## src/rtl/gray_codec_if.sv

```systemverilog
// rtl/gray_codec_if.sv - request/result handshake bundle for the Gray codec
interface gray_codec_if #(
  parameter int WIDTH = 4
);
  logic             in_valid;
  logic             in_ready;
  logic [1:0]       in_mode;
  logic [WIDTH-1:0] in_data;
  logic             out_valid;
  logic             out_ready;
  logic [WIDTH-1:0] out_data;
  logic             out_err;

  modport master (
    output in_valid, in_mode, in_data, out_ready,
    input  in_ready, out_valid, out_data, out_err
  );

  modport slave (
    input  in_valid, in_mode, in_data, out_ready,
    output in_ready, out_valid, out_data, out_err
  );
endinterface

```

## src/rtl/gray_codec.sv

```systemverilog
// rtl/gray_codec.sv - one-cycle Gray encode/decode/increment unit with valid/ready handshake
module gray_codec #(
  parameter int WIDTH      = 4,
  parameter int CHECK_MODE = 1
) (
  input  logic         clk,
  input  logic         rst,
  gray_codec_if.slave  bus
);

  localparam logic [1:0] MODE_B2G = 2'b00;
  localparam logic [1:0] MODE_G2B = 2'b01;
  localparam logic [1:0] MODE_INC = 2'b10;

  logic             out_valid_q, out_valid_d;
  logic [WIDTH-1:0] out_data_q,  out_data_d;
  logic             out_err_q,   out_err_d;
  logic [WIDTH-1:0] result;
  logic             result_err;
  logic             accept;

  function automatic logic [WIDTH-1:0] bin2gray(input logic [WIDTH-1:0] b);
    return b ^ (b >> 1);
  endfunction

  // Each binary bit is the XOR of all Gray bits at or above it.
  function automatic logic [WIDTH-1:0] gray2bin(input logic [WIDTH-1:0] g);
    logic [WIDTH-1:0] b;
    b[WIDTH-1] = g[WIDTH-1];
    for (int i = WIDTH - 2; i >= 0; i--) begin
      b[i] = b[i+1] ^ g[i];
    end
    return b;
  endfunction

  // The output slot frees up either when empty or when it is drained this cycle.
  assign bus.in_ready = (!out_valid_q || bus.out_ready) && !rst;
  assign accept       = bus.in_valid && bus.in_ready;

  // Operation decode; the increment wraps naturally in WIDTH-bit arithmetic.
  always_comb begin
    result     = bus.in_data;
    result_err = 1'b0;
    case (bus.in_mode)
      MODE_B2G: result = bin2gray(bus.in_data);
      MODE_G2B: result = gray2bin(bus.in_data);
      MODE_INC: result = bin2gray(gray2bin(bus.in_data) + WIDTH'(1));
      default: begin
        result     = bus.in_data;
        result_err = (CHECK_MODE != 0);
      end
    endcase
  end

  // Next state of the output register: load on accept, drop valid on a bare consume.
  always_comb begin
    out_valid_d = out_valid_q;
    out_data_d  = out_data_q;
    out_err_d   = out_err_q;
    if (accept) begin
      out_valid_d = 1'b1;
      out_data_d  = result;
      out_err_d   = result_err;
    end else if (bus.out_ready) begin
      out_valid_d = 1'b0;
    end
  end

  // Output register with synchronous reset that also discards any held result.
  always_ff @(posedge clk) begin
    if (rst) begin
      out_valid_q <= 1'b0;
      out_data_q  <= '0;
      out_err_q   <= 1'b0;
    end else begin
      out_valid_q <= out_valid_d;
      out_data_q  <= out_data_d;
      out_err_q   <= out_err_d;
    end
  end

  assign bus.out_valid = out_valid_q;
  assign bus.out_data  = out_data_q;
  assign bus.out_err   = out_err_q;

endmodule

```

## src/flat_wrapper.sv

```systemverilog
// flat-port wrapper written by rule: the top's interface ports become plain ports
module gray_codec_flat 
#(
  parameter int WIDTH      = 4,
  parameter int CHECK_MODE = 1
)
  (clk, rst, bus_in_valid, bus_in_mode, bus_in_data, bus_out_ready, bus_in_ready, bus_out_valid, bus_out_data, bus_out_err);
  gray_codec_if #(.WIDTH(WIDTH)) bus_i ();
  input  logic clk;
  input  logic rst;
  input wire logic [$bits(bus_i.in_valid)-1:0] bus_in_valid;
  input wire logic [$bits(bus_i.in_mode)-1:0] bus_in_mode;
  input wire logic [$bits(bus_i.in_data)-1:0] bus_in_data;
  input wire logic [$bits(bus_i.out_ready)-1:0] bus_out_ready;
  output wire logic [$bits(bus_i.in_ready)-1:0] bus_in_ready;
  output wire logic [$bits(bus_i.out_valid)-1:0] bus_out_valid;
  output wire logic [$bits(bus_i.out_data)-1:0] bus_out_data;
  output wire logic [$bits(bus_i.out_err)-1:0] bus_out_err;
  assign bus_i.in_valid = bus_in_valid;
  assign bus_i.in_mode = bus_in_mode;
  assign bus_i.in_data = bus_in_data;
  assign bus_i.out_ready = bus_out_ready;
  assign bus_in_ready = bus_i.in_ready;
  assign bus_out_valid = bus_i.out_valid;
  assign bus_out_data = bus_i.out_data;
  assign bus_out_err = bus_i.out_err;
  gray_codec #(.WIDTH(WIDTH), .CHECK_MODE(CHECK_MODE)) u_core (.clk(clk), .rst(rst), .bus(bus_i));
endmodule
```

## config.mk

```make
export PLATFORM = ihp-sg13g2
export DESIGN_NAME = gray_codec_flat
export DESIGN_NICKNAME = d
export VERILOG_FILES = /design/src/rtl/gray_codec_if.sv /design/src/rtl/gray_codec.sv /design/src/flat_wrapper.sv
export SDC_FILE = /design/constraint.sdc
export NUM_CORES = 1
export LEC_CHECK = 0
export BUFFER_PORTS_ARGS = -buffer_cell sg13g2_buf_2
export CAP_MARGIN = 30
export CORE_AREA = 20 20 83 86
export CTS_CLUSTER_DIAMETER = 120
export DETAILED_ROUTE_END_ITERATION = 10
export DIE_AREA = 0 0 103 106
export GPL_TIMING_DRIVEN = 0
export PLACE_DENSITY_LB_ADDON = 0.25
export REMOVE_ABC_BUFFERS = 1
export SLEW_MARGIN = 20
export SYNTH_ARGS = -nofsm -noshare
export SYNTH_HDL_FRONTEND = slang
export SYNTH_SLANG_ARGS = --single-unit
```

## constraint.sdc

```tcl
create_clock -name clk -period 1.4 [get_ports clk]
set_input_delay 0.28 -clock clk [delete_from_list [all_inputs] [get_ports clk]]
set_output_delay 0.28 -clock clk [all_outputs]
set_load 0.02 [all_outputs]
```

==> results.py, run 1 <==
metrics = {
    "status": {
        "outcome": "finished clean",
    },
    "critical_path": {
        "r2r_end": "u_core.bus.out_data[0]",
        "cp.arrival_ns": 1.22,
        "required_ns": 1.43,
        "setup.worst_path.class": "input port to flip-flop",
        "path_depth": 7,
        "cpMostUsedCell": "mux2_1",
        "worst-path-buf-inv": 2,
        "crit_path_start_kind": "input port",
        "worst_setup_path_end_kind": "flip-flop",
        "cp_top_family": "multiplexers",
        "cp_cell_sequence": "buf_2 -> buf_1 -> xnor2_1 -> mux2_1 -> a22oi_1 -> o21ai_1 -> mux2_1",
        "worst_path_max_delay_cell": "xnor2_1",
        "r2r_slack_ns": 0.57,
        "rr_startpoint": "u_core.bus.out_valid",
        "r2r_cells": 3,
        "critical_path.max_stage_delay_ns": 0.24,
        "crit_fanout": 8,
    },
    "synthesis": {
        "synth_top_area_share_pct": 34.3,
        "synth_flop_cell": "dfrbpq_1",
        "synth_largest_area_cell": "dfrbpq_1",
        "synth.area.top_cells": "dfrbpq_1, o21ai_1, a21oi_1, nor3_1, mux2_2",
        "synthTopCellsByCount": "dfrbpq_1, o21ai_1",
        "ys_ff_latch": 6,
        "ys_warn_count": 1,
        "synthesis.area_sq_um": 856,
        "syn_inst": 61,
        "synth_cell_type_count": 23,
        "syn_area_per_cell_sq_um": 14.0,
        "seq_area_frac_synth_pct": 34.3,
    },
    "clock_tree": {
        "cts_resized": 0,
        "cts_hold_buf": 0,
        "clockBufferDepth": 2,
        "path_clk_slew_ns": 0.04,
        "postCtsSetupRepairBufs": 0,
        "cts-buffers-inserted": 3,
        "clock_sinks": 6,
        "clk_latency_ns": 0.14,
        "htreeDepth": 1,
        "cts_tree": "built",
        "cts_root_buffer": "buf_2",
    },
    "routing": {
        "post-route-drc-count": 0,
        "vias": 476,
        "finalWirelength_microns": 1810,
        "drt_iter0_markers": 50,
        "dr.pass1.iters": 4,
        "drtAntennaViolNets": 0,
        "wl_per_cell_microns": 21.1,
        "viasPerCell": 5.53,
    },
    "global_routing": {
        "grt_pass1_wl_microns": 2880,
        "antenna_found_initial": 0,
        "grt_use_metal4_pct": 0,
        "grt_usage_pct": 2.45,
        "overflow": 0,
        "grt_util_metal2_pct": 5.38,
        "grt_pass1_vias": 495,
        "grt_max_degree": 9,
        "busiest_layer": "Metal2",
        "use_metal3_pct": 4.51,
    },
    "die": {
        "n_tap_cell": 0,
        "rows": 16,
        "core_sq_um": 3770,
        "die_area_sq_um": 10900,
        "die_h_microns": 106,
        "die_w_microns": 103,
        "floorplan.initialDensity_pct": 22.7,
        "io_pins": 17,
    },
    "place": {
        "dp_cells": 83,
        "dp_hpwl_microns": 1430,
        "gp_congestion": 0.522,
        "place.port_buffers": 16,
    },
    "hold_path": {
        "whs_path_depth": 2,
        "hp-start": "u_core.bus.out_data[3]",
        "hold_end": "u_core.bus.out_data[3]",
        "hold_path.class": "flip-flop to flip-flop",
    },
    "final_layout": {
        "stdcell_count": 86,
        "n_antenna_cell": 0,
        "area_delta_synth_final_pct": 23.1,
        "drive_above_1_share_pct": 25.6,
        "nets": 98,
        "n_fill_cell": 267,
    },
    "timing": {
        "fmax_ghz": 0.840,
        "finalCritPeriodShare_pct": 85.0,
        "fin_crit_ns": 1.19,
        "maxSlewHeadroom_pct": 91.2,
        "final_max_slew_viol_count": 0,
        "tns_ns": 0,
        "rsz0062_at_grt": "no",
        "tightest_slew_ns": 0.221,
        "setup_violations": 0,
        "clock-skew-final_ns": 0.000798,
        "drv_fanout": 0,
        "finalHoldViolations": 0,
    },
    "pwr": {
        "vdd_drop_max_mv": 1.02,
        "finalPower_w": 0.000420,
        "power.density_nw_per_um2": 398,
        "leakage_nw": 172,
    },
    "flow_run": {
        "cap_violations": 0,
    },
}
## worst max-delay path by stage
stage                   start                      to
6_report       bus_in_data[2]  u_core.bus.out_data[0]
5_1_grt        bus_in_data[2]  u_core.bus.out_data[0]
4_1_cts        bus_in_data[2]  u_core.bus.out_data[0]
3_5_place_dp   bus_in_data[2]  u_core.bus.out_data[0]
3_3_place_gp   bus_in_data[2]  u_core.bus.out_data[0]
2_1_floorplan   bus_out_ready  u_core.bus.out_data[0]
## cell families (layout without fill, tap and decap cells)
logic type	count (synthesis)	count (layout)	share of synthesized area, %
DFF	6	6	34.3
xor gates and xnor gates	2	2	3.39
and+or+nand+nor	27	27	28.4
muxes	4	4	8.90
buffers and inverters	6	26	6.36
AOI/OAI and AO/OA	15	15	17.8
other	1	6	0.847
## report_power, final
part	switching, W	internal, W	total, W
Combinational	0.0000483	0.0000406	0.0000890
Clock	0.0000377	0.0000420	0.0000799
Sequential	0.00000370	0.000247	0.000251
## area by class of cell
type	count	area [sq um]	area share (%)
Timing Repair Buffer	19	167	15.8
Clock buffer	3	27.2	2.58
Inverter	4	21.8	2.07
Tie cell	6	43.5	4.13
Multi-Input combinational cell	48	501	47.5
Sequential cell	6	294	27.9
## metrics by stage
step           hold WS (ns)  worst slack, ns  utilization (%)  instance area, sq um
2_1_floorplan         0.329            0.368                -                   860
3_3_place_gp          0.285            0.189             26.6                  1010
3_5_place_dp          0.289           0.0392             27.2                  1030
4_1_cts               0.300            0.198             27.9                  1050
5_1_grt               0.302            0.127             27.9                  1050
6_report              0.298            0.209             27.9                  1050
## tightest hold or removal path: stages (launching register included)
cell and delay [ns]:
dfrbpq_1 0.18, a21oi_1 0.05, nor3_1 0.04
## placed cells by master, fill, tap and decap left out
| cell type | netlist | routed |
|---|---|---|
| mux2_2 | 2 | 2 |
| o21ai_1 | 6 | 6 |
| nor3_1 | 5 | 5 |
| nand3b_1 | 3 | 3 |
| a22oi_1 | 1 | 1 |
| and2_1 | 1 | 1 |
| buf_2 | 1 | 19 |
| a21oi_1 | 5 | 5 |
| inv_1 | 4 | 4 |
| mux2_1 | 2 | 2 |
| nor2_1 | 5 | 5 |
| xnor2_1 | 2 | 2 |
| dfrbpq_1 | 6 | 6 |
| a221oi_1 | 2 | 2 |
| nand2b_1 | 2 | 2 |
| nand3_1 | 1 | 1 |
| nor2b_1 | 2 | 2 |
| nor4_1 | 2 | 2 |
| or2_2 | 1 | 1 |
| tiehi | 1 | 6 |
| buf_1 | 0 | 3 |
| a21o_1 | 1 | 1 |
| nand2_1 | 5 | 5 |
## state kept, by name, summed over array words and instances, names as in the netlist
signal / count
u_core.bus.out_err: 1
u_core.bus.out_valid: 1
u_core.bus.out_data: 4
## per-layer routing
metal	share of wire, %	wire, microns	up-vias
Metal1	-	-	263
Metal2	43	772	205
Metal3	55	1000	8
Metal4	2.0	36	0
Metal5	0	0	-
No activity file was read; power rests on OpenSTA's default activity.
==> run 2: changes to the inputs <==
Settings changed: ABC_AREA from default to 1.
==> run 2 against run 1 <==
Sequential power about the same. Maximum frequency grew 32%. Synthesized area grew 4.2%. Synthesized cell count up 26%. Die area unchanged. Clock skew about the same. Sequential share of layout area decreased by 1.4 points. Final area is 5.2% higher. Combinational power rose by 2.2%. Non-clock buffer count decreased by 2. Clock-buffer cell count is the same. Largest power group unchanged.
==> results.py, run 2 <==
metrics = {
    "clock_tree": {
        "cts_hold_buf": 0,
        "cts_tree": "built",
        "cts_root_buffer": "buf_2",
        "htreeDepth": 1,
        "clk_latency_ns": 0.15,
        "clock_sinks": 6,
        "postCtsSetupRepairBufs": 0,
        "cts-buffers-inserted": 3,
        "path_clk_slew_ns": 0.04,
        "clockBufferDepth": 2,
        "cts_resized": 0,
    },
    "final_layout": {
        "nets": 114,
        "multiInputGateArea_sq_um": 510,
        "area_delta_synth_final_pct": 24.2,
        "n_antenna_cell": 0,
        "drive_above_1_share_pct": 26.5,
        "seq_area_sq_um": 294,
        "stdcell_count": 102,
        "largest_register_ffs": 4,
        "final_cell_mix": "nand2_1, buf_2, inv_1, nand3_1, a21oi_1",
        "n_fill_cell": 282,
        "utilization_pct": 29.4,
        "final_common_cell": "nand2_1",
    },
    "synthesis": {
        "synth_flop_cell": "dfrbpq_1",
        "seq_area_frac_synth_pct": 32.9,
        "synthesis.area_sq_um": 893,
        "synth_largest_area_cell": "dfrbpq_1",
        "syn_inst": 77,
        "synth_cell_type_count": 19,
        "syn_area_per_cell_sq_um": 11.6,
        "ys_warn_count": 1,
        "synth.area.top_cells": "dfrbpq_1, nand2_1, nand3_1, inv_1, a21oi_1",
        "synthTopCellsByCount": "nand2_1, inv_1, nand3_1",
        "synth.most_common_cell": "nand2_1",
        "synth_top_area_share_pct": 32.9,
        "ys_ff_latch": 6,
    },
    "status": {
        "outcome": "finished clean",
    },
    "critical_path": {
        "r2r_end": "u_core.bus.out_data[0]",
        "r2r_slack_ns": 0.49,
        "crit_path_start_kind": "flip-flop",
        "worst_setup_path_end_kind": "flip-flop",
        "cp.arrival_ns": 0.94,
        "rr_startpoint": "u_core.bus.out_valid",
        "required_ns": 1.44,
        "r2r_cells": 9,
        "crit_fanout": 8,
        "setup.worst_path.class": "flip-flop to flip-flop",
    },
    "routing": {
        "metal4_length_microns": 15,
        "finalWirelength_microns": 1850,
        "post-route-drc-count": 0,
        "drtAntennaViolNets": 0,
        "wl_per_cell_microns": 18.1,
        "dr.pass1.iters": 4,
        "wl_metal2_microns": 900,
        "viasPerCell": 4.93,
        "metal3WireLength_microns": 929,
        "vias": 503,
        "dr.max_layer_used": "Metal4",
        "drt_iter0_markers": 38,
    },
    "pwr": {
        "power.density_nw_per_um2": 385,
        "leakage_nw": 166,
        "vdd_drop_max_mv": 0.457,
    },
    "global_routing": {
        "grt_usage_pct": 2.58,
        "grt_max_degree": 9,
        "grt_pass1_vias": 554,
        "antenna_found_initial": 0,
        "overflow": 0,
        "grt_pass1_wl_microns": 3020,
    },
    "timing": {
        "holdWs_ns": 0.280,
        "finalHoldViolations": 0,
        "final_max_slew_viol_count": 0,
        "fin_ws_ns": 0.495,
        "tns_ns": 0,
        "maxSlewHeadroom_pct": 93.7,
        "rsz0062_at_grt": "no",
        "clock-skew-final_ns": 0.000925,
        "fin_crit_ns": 0.905,
        "finalCritPeriodShare_pct": 64.6,
        "drv_fanout": 0,
        "fmax_ghz": 1.10,
        "setup_violations": 0,
        "tightest_slew_ns": 0.157,
    },
    "die": {
        "floorplan.initialDensity_pct": 23.7,
        "die_area_sq_um": 10900,
        "n_tap_cell": 0,
        "core_sq_um": 3770,
        "io_pins": 17,
        "die_h_microns": 106,
        "die_w_microns": 103,
        "rows": 16,
    },
    "hold_path": {
        "hold_end": "u_core.bus.out_valid",
        "hp-start": "rst",
        "hold_path.class": "input port to flip-flop",
        "whs_path_depth": 2,
    },
    "place": {
        "dp_cells": 99,
        "dp_hpwl_microns": 1510,
        "place.port_buffers": 16,
        "gp_congestion": 0.510,
        "post-place-ws_ns": 0.344,
    },
    "flow_run": {
        "cap_violations": 0,
    },
}
==> run 2: cell types whose count changed after synthesis, sizes merged, moves of 3 or more <==
cell	delta
inv	+10
mux2	-4
nand2	+18
nand3	+7
nand3b	-3
nor3	-4
o21ai	-4
==> run 2: worst max path at each step <==
| stage | slack (ns) | depth (start not counted) | endpoint | startpoint |
|---|---|---|---|---|
| 4_1_cts | 0.47 | 9 | u_core.bus.out_data[0] | u_core.bus.out_valid |
| 5_1_grt | 0.40 | 9 | u_core.bus.out_data[0] | u_core.bus.out_valid |
| 3_3_place_gp | 0.37 | 8 | u_core.bus.out_data[0] | bus_in_valid |
| 2_1_floorplan | 0.52 | 7 | u_core.bus.out_data[0] | bus_in_valid |
| 3_5_place_dp | 0.34 | 9 | u_core.bus.out_data[0] | bus_in_valid |
| 6_report | 0.49 | 9 | u_core.bus.out_data[0] | u_core.bus.out_valid |
==> run 2: routing by layer <==
metal   track usage [%]  vias to the layer above
Metal1                -                      292
Metal2             6.16                      203
Metal3             4.41                        8
Metal4                0                        0
Metal5                0                        -
==> run 2: layout make-up <==
type                    instances  share of cell area [%]
multi-input cells              56                    46.0
inverters                      14                    7.36
flip-flops and latches          6                    26.5
repair buffers                 17                    13.7
clock buffers                   3                    2.45
tie cells                       6                    3.93
==> run 2: kinds of logic after synthesis <==
logic type / count (synthesis) / share of synthesized area (%)
DFF: 6 / 32.9
and+or+nand+nor: 42 / 40.4
xor gates and xnor gates: 3 / 4.88
other: 1 / 0.813
buffers and inverters: 14 / 9.15
AOI/OAI and AO/OA: 11 / 11.8
==> run 2: worst max-delay path: stages, from the launching register on <==
cell	delay (ns)
dfrbpq_1	0.20
inv_4	0.03
nor2_2	0.04
nor3_2	0.09
buf_1	0.19
nand2_2	0.07
nor2b_2	0.06
nand2_2	0.05
nor2b_2	0.05
nor2b_1	0.03
==> run 2: stage by stage <==
step / area, sq um / power [W]
after global routing: 1110 / 0.000452
after global placement: 1070 / 0.000346
after CTS: 1110 / 0.000431
after detailed placement: 1080 / 0.000348
after floorplan: 929 / 0.000311
final: 1110 / 0.000426
==> run 2: power by group <==
group / internal [W] / switching, W
logic: 0.0000379 / 0.0000531
registers: 0.000248 / 0.00000450
clock network: 0.0000421 / 0.0000405
total: 0.000328 / 0.0000981
==> run 3: changes to the inputs <==
Clock period 1.4 ns to 0.9 ns, I/O delays scaled along.
==> run 3 against run 2 <==
Critical path depth did not move. Register-to-register slack got worse by 0.42 ns. Flip-flop and latch count did not move. Die area did not move. Critical path type unchanged. Sequential share of layout area fell by 0.43 points. Global-route usage did not move. Maximum frequency rose by 9.8%. Worst setup slack got worse by 0.42 ns. Hold slack got worse by 0.10 ns. Highest routed layer unchanged.
==> results.py, run 3 (same netlist as run 2, synthesis figures left out) <==
metrics = {
    "routing": {
        "drt_iter0_markers": 40,
        "post-route-drc-count": 0,
        "wl_per_cell_microns": 18.1,
        "vias": 511,
        "viasPerCell": 4.96,
        "finalWirelength_microns": 1860,
        "dr.pass1.iters": 4,
        "drtAntennaViolNets": 0,
    },
    "timing": {
        "setup_violations": 0,
        "finalCritPeriodShare_pct": 91.6,
        "tns_ns": 0,
        "maxSlewHeadroom_pct": 95.3,
        "rsz0062_at_grt": "no",
        "fin_crit_ns": 0.824,
        "tightest_slew_ns": 0.119,
        "fmax_ghz": 1.21,
        "clock-skew-final_ns": 0.000966,
        "final_max_slew_viol_count": 0,
        "drv_fanout": 0,
        "finalHoldViolations": 0,
    },
    "die": {
        "die_area_sq_um": 10900,
        "io_pins": 17,
        "die_w_microns": 103,
        "floorplan.initialDensity_pct": 23.7,
        "n_tap_cell": 0,
        "rows": 16,
        "core_sq_um": 3770,
        "die_h_microns": 106,
    },
    "clock_tree": {
        "path_clk_slew_ns": 0.04,
        "clockBufferDepth": 2,
        "cts_root_buffer": "buf_2",
        "htreeDepth": 1,
        "clk_latency_ns": 0.15,
        "cts_tree": "built",
        "cts-buffers-inserted": 3,
        "clock_sinks": 6,
    },
    "pwr": {
        "power.density_nw_per_um2": 591,
        "leakage_nw": 164,
        "vdd_drop_max_mv": 0.768,
    },
    "place": {
        "place.port_buffers": 16,
        "dp_hpwl_microns": 1510,
        "gp_congestion": 0.510,
    },
    "global_routing": {
        "overflow": 0,
        "busiest_layer": "Metal2",
        "grt_pass1_wl_microns": 3020,
        "grt_pass1_vias": 554,
        "use_metal3_pct": 4.41,
        "antenna_found_initial": 0,
        "grt_use_metal4_pct": 0,
        "grt_max_degree": 9,
        "grt_util_metal2_pct": 6.16,
        "grt_usage_pct": 2.58,
    },
    "status": {
        "outcome": "finished clean",
    },
    "final_layout": {
        "drive_above_1_share_pct": 28.2,
        "largest_register_ffs": 4,
        "n_fill_cell": 283,
        "final_cell_mix": "nand2_1, buf_2, inv_1, nand3_1, a21oi_1",
        "n_antenna_cell": 0,
        "final_common_cell": "nand2_1",
        "nets": 115,
        "utilization_pct": 30.0,
        "area_delta_synth_final_pct": 27.0,
    },
    "critical_path": {
        "worst_setup_path_end_kind": "flip-flop",
        "cp.arrival_ns": 0.86,
        "required_ns": 0.94,
        "setup.worst_path.class": "flip-flop to flip-flop",
        "crit_fanout": 8,
        "crit_path_start_kind": "flip-flop",
    },
    "hold_path": {
        "hold_path.class": "input port to flip-flop",
    },
    "flow_run": {
        "cap_violations": 0,
    },
}
-- run 3: cell types whose count changed in the layout (fill, tap and decap cells not counted) --
cell and change:
buf_8 +1, dfrbpq_1 -1, dfrbpq_2 +1
-- run 3: repair_timing --
item / CTS / global route
pin swaps: 0 / 1
endpoints found under the setup margin: 2 / 3
gates resized for setup: 1 / 3
setup buffers: 0 / 1
hold buffers: 0 / 0
-- run 3: critical path, stage by stage, from the launching register on --
cell      delay, ns
dfrbpq_2       0.20
inv_4          0.03
nor2_2         0.04
nor3_2         0.12
buf_8          0.11
nand2_2        0.04
nor2b_2        0.05
nand2_2        0.05
nor2b_2        0.05
nor2b_1        0.03
-- run 3: power by group --
group	switching [W]	internal, W
combinational	0.0000837	0.0000634
sequential	0.00000703	0.000387
clock	0.0000633	0.0000655
total	0.000154	0.000516
-- run 3: area by class of cell --
class	instances	area, sq um	area share [%]
tie cells	6	43.5	3.84
multi-input cells	56	510	45.0
repair buffers	18	176	15.5
inverters	14	81.6	7.20
flip-flops and latches	6	296	26.1
clock buffers	3	27.2	2.40
-- run 3: worst paths after layout --
check,startpoint,endpoint,slack [ns],cells past startpoint
setup / recovery,u_core.bus.out_valid,u_core.bus.out_data[0],0.08,9
hold / removal,rst,u_core.bus.out_data[3],0.18,2
setup reg to reg,u_core.bus.out_valid,u_core.bus.out_data[0],0.08,9
hold reg to reg,u_core.bus.out_data[2],u_core.bus.out_data[2],0.30,2
-- run 3: metal layers --
metal,up-vias,share of wire (%),wire [microns]
Metal5,-,0,0
Metal4,0,0.81,15
Metal3,8,49,920
Metal2,209,50,925
Metal1,294,-,-
-- run 3: per-stage QoR --
step | instance area, sq um | instances | hold slack, ns | setup WS, ns | total power [W]
final | 1130 | 103 | 0.179 | 0.0756 | 0.000670
after global routing | 1130 | 103 | 0.177 | 0.0114 | 0.000710
after CTS | 1110 | 102 | 0.179 | 0.0280 | 0.000672
after detailed placement | 1080 | 99 | 0.293 | -0.0561 | 0.000541
after global placement | 1070 | 98 | 0.291 | -0.0336 | 0.000538
after floorplan | 929 | 82 | 0.233 | 0.0640 | 0.000484
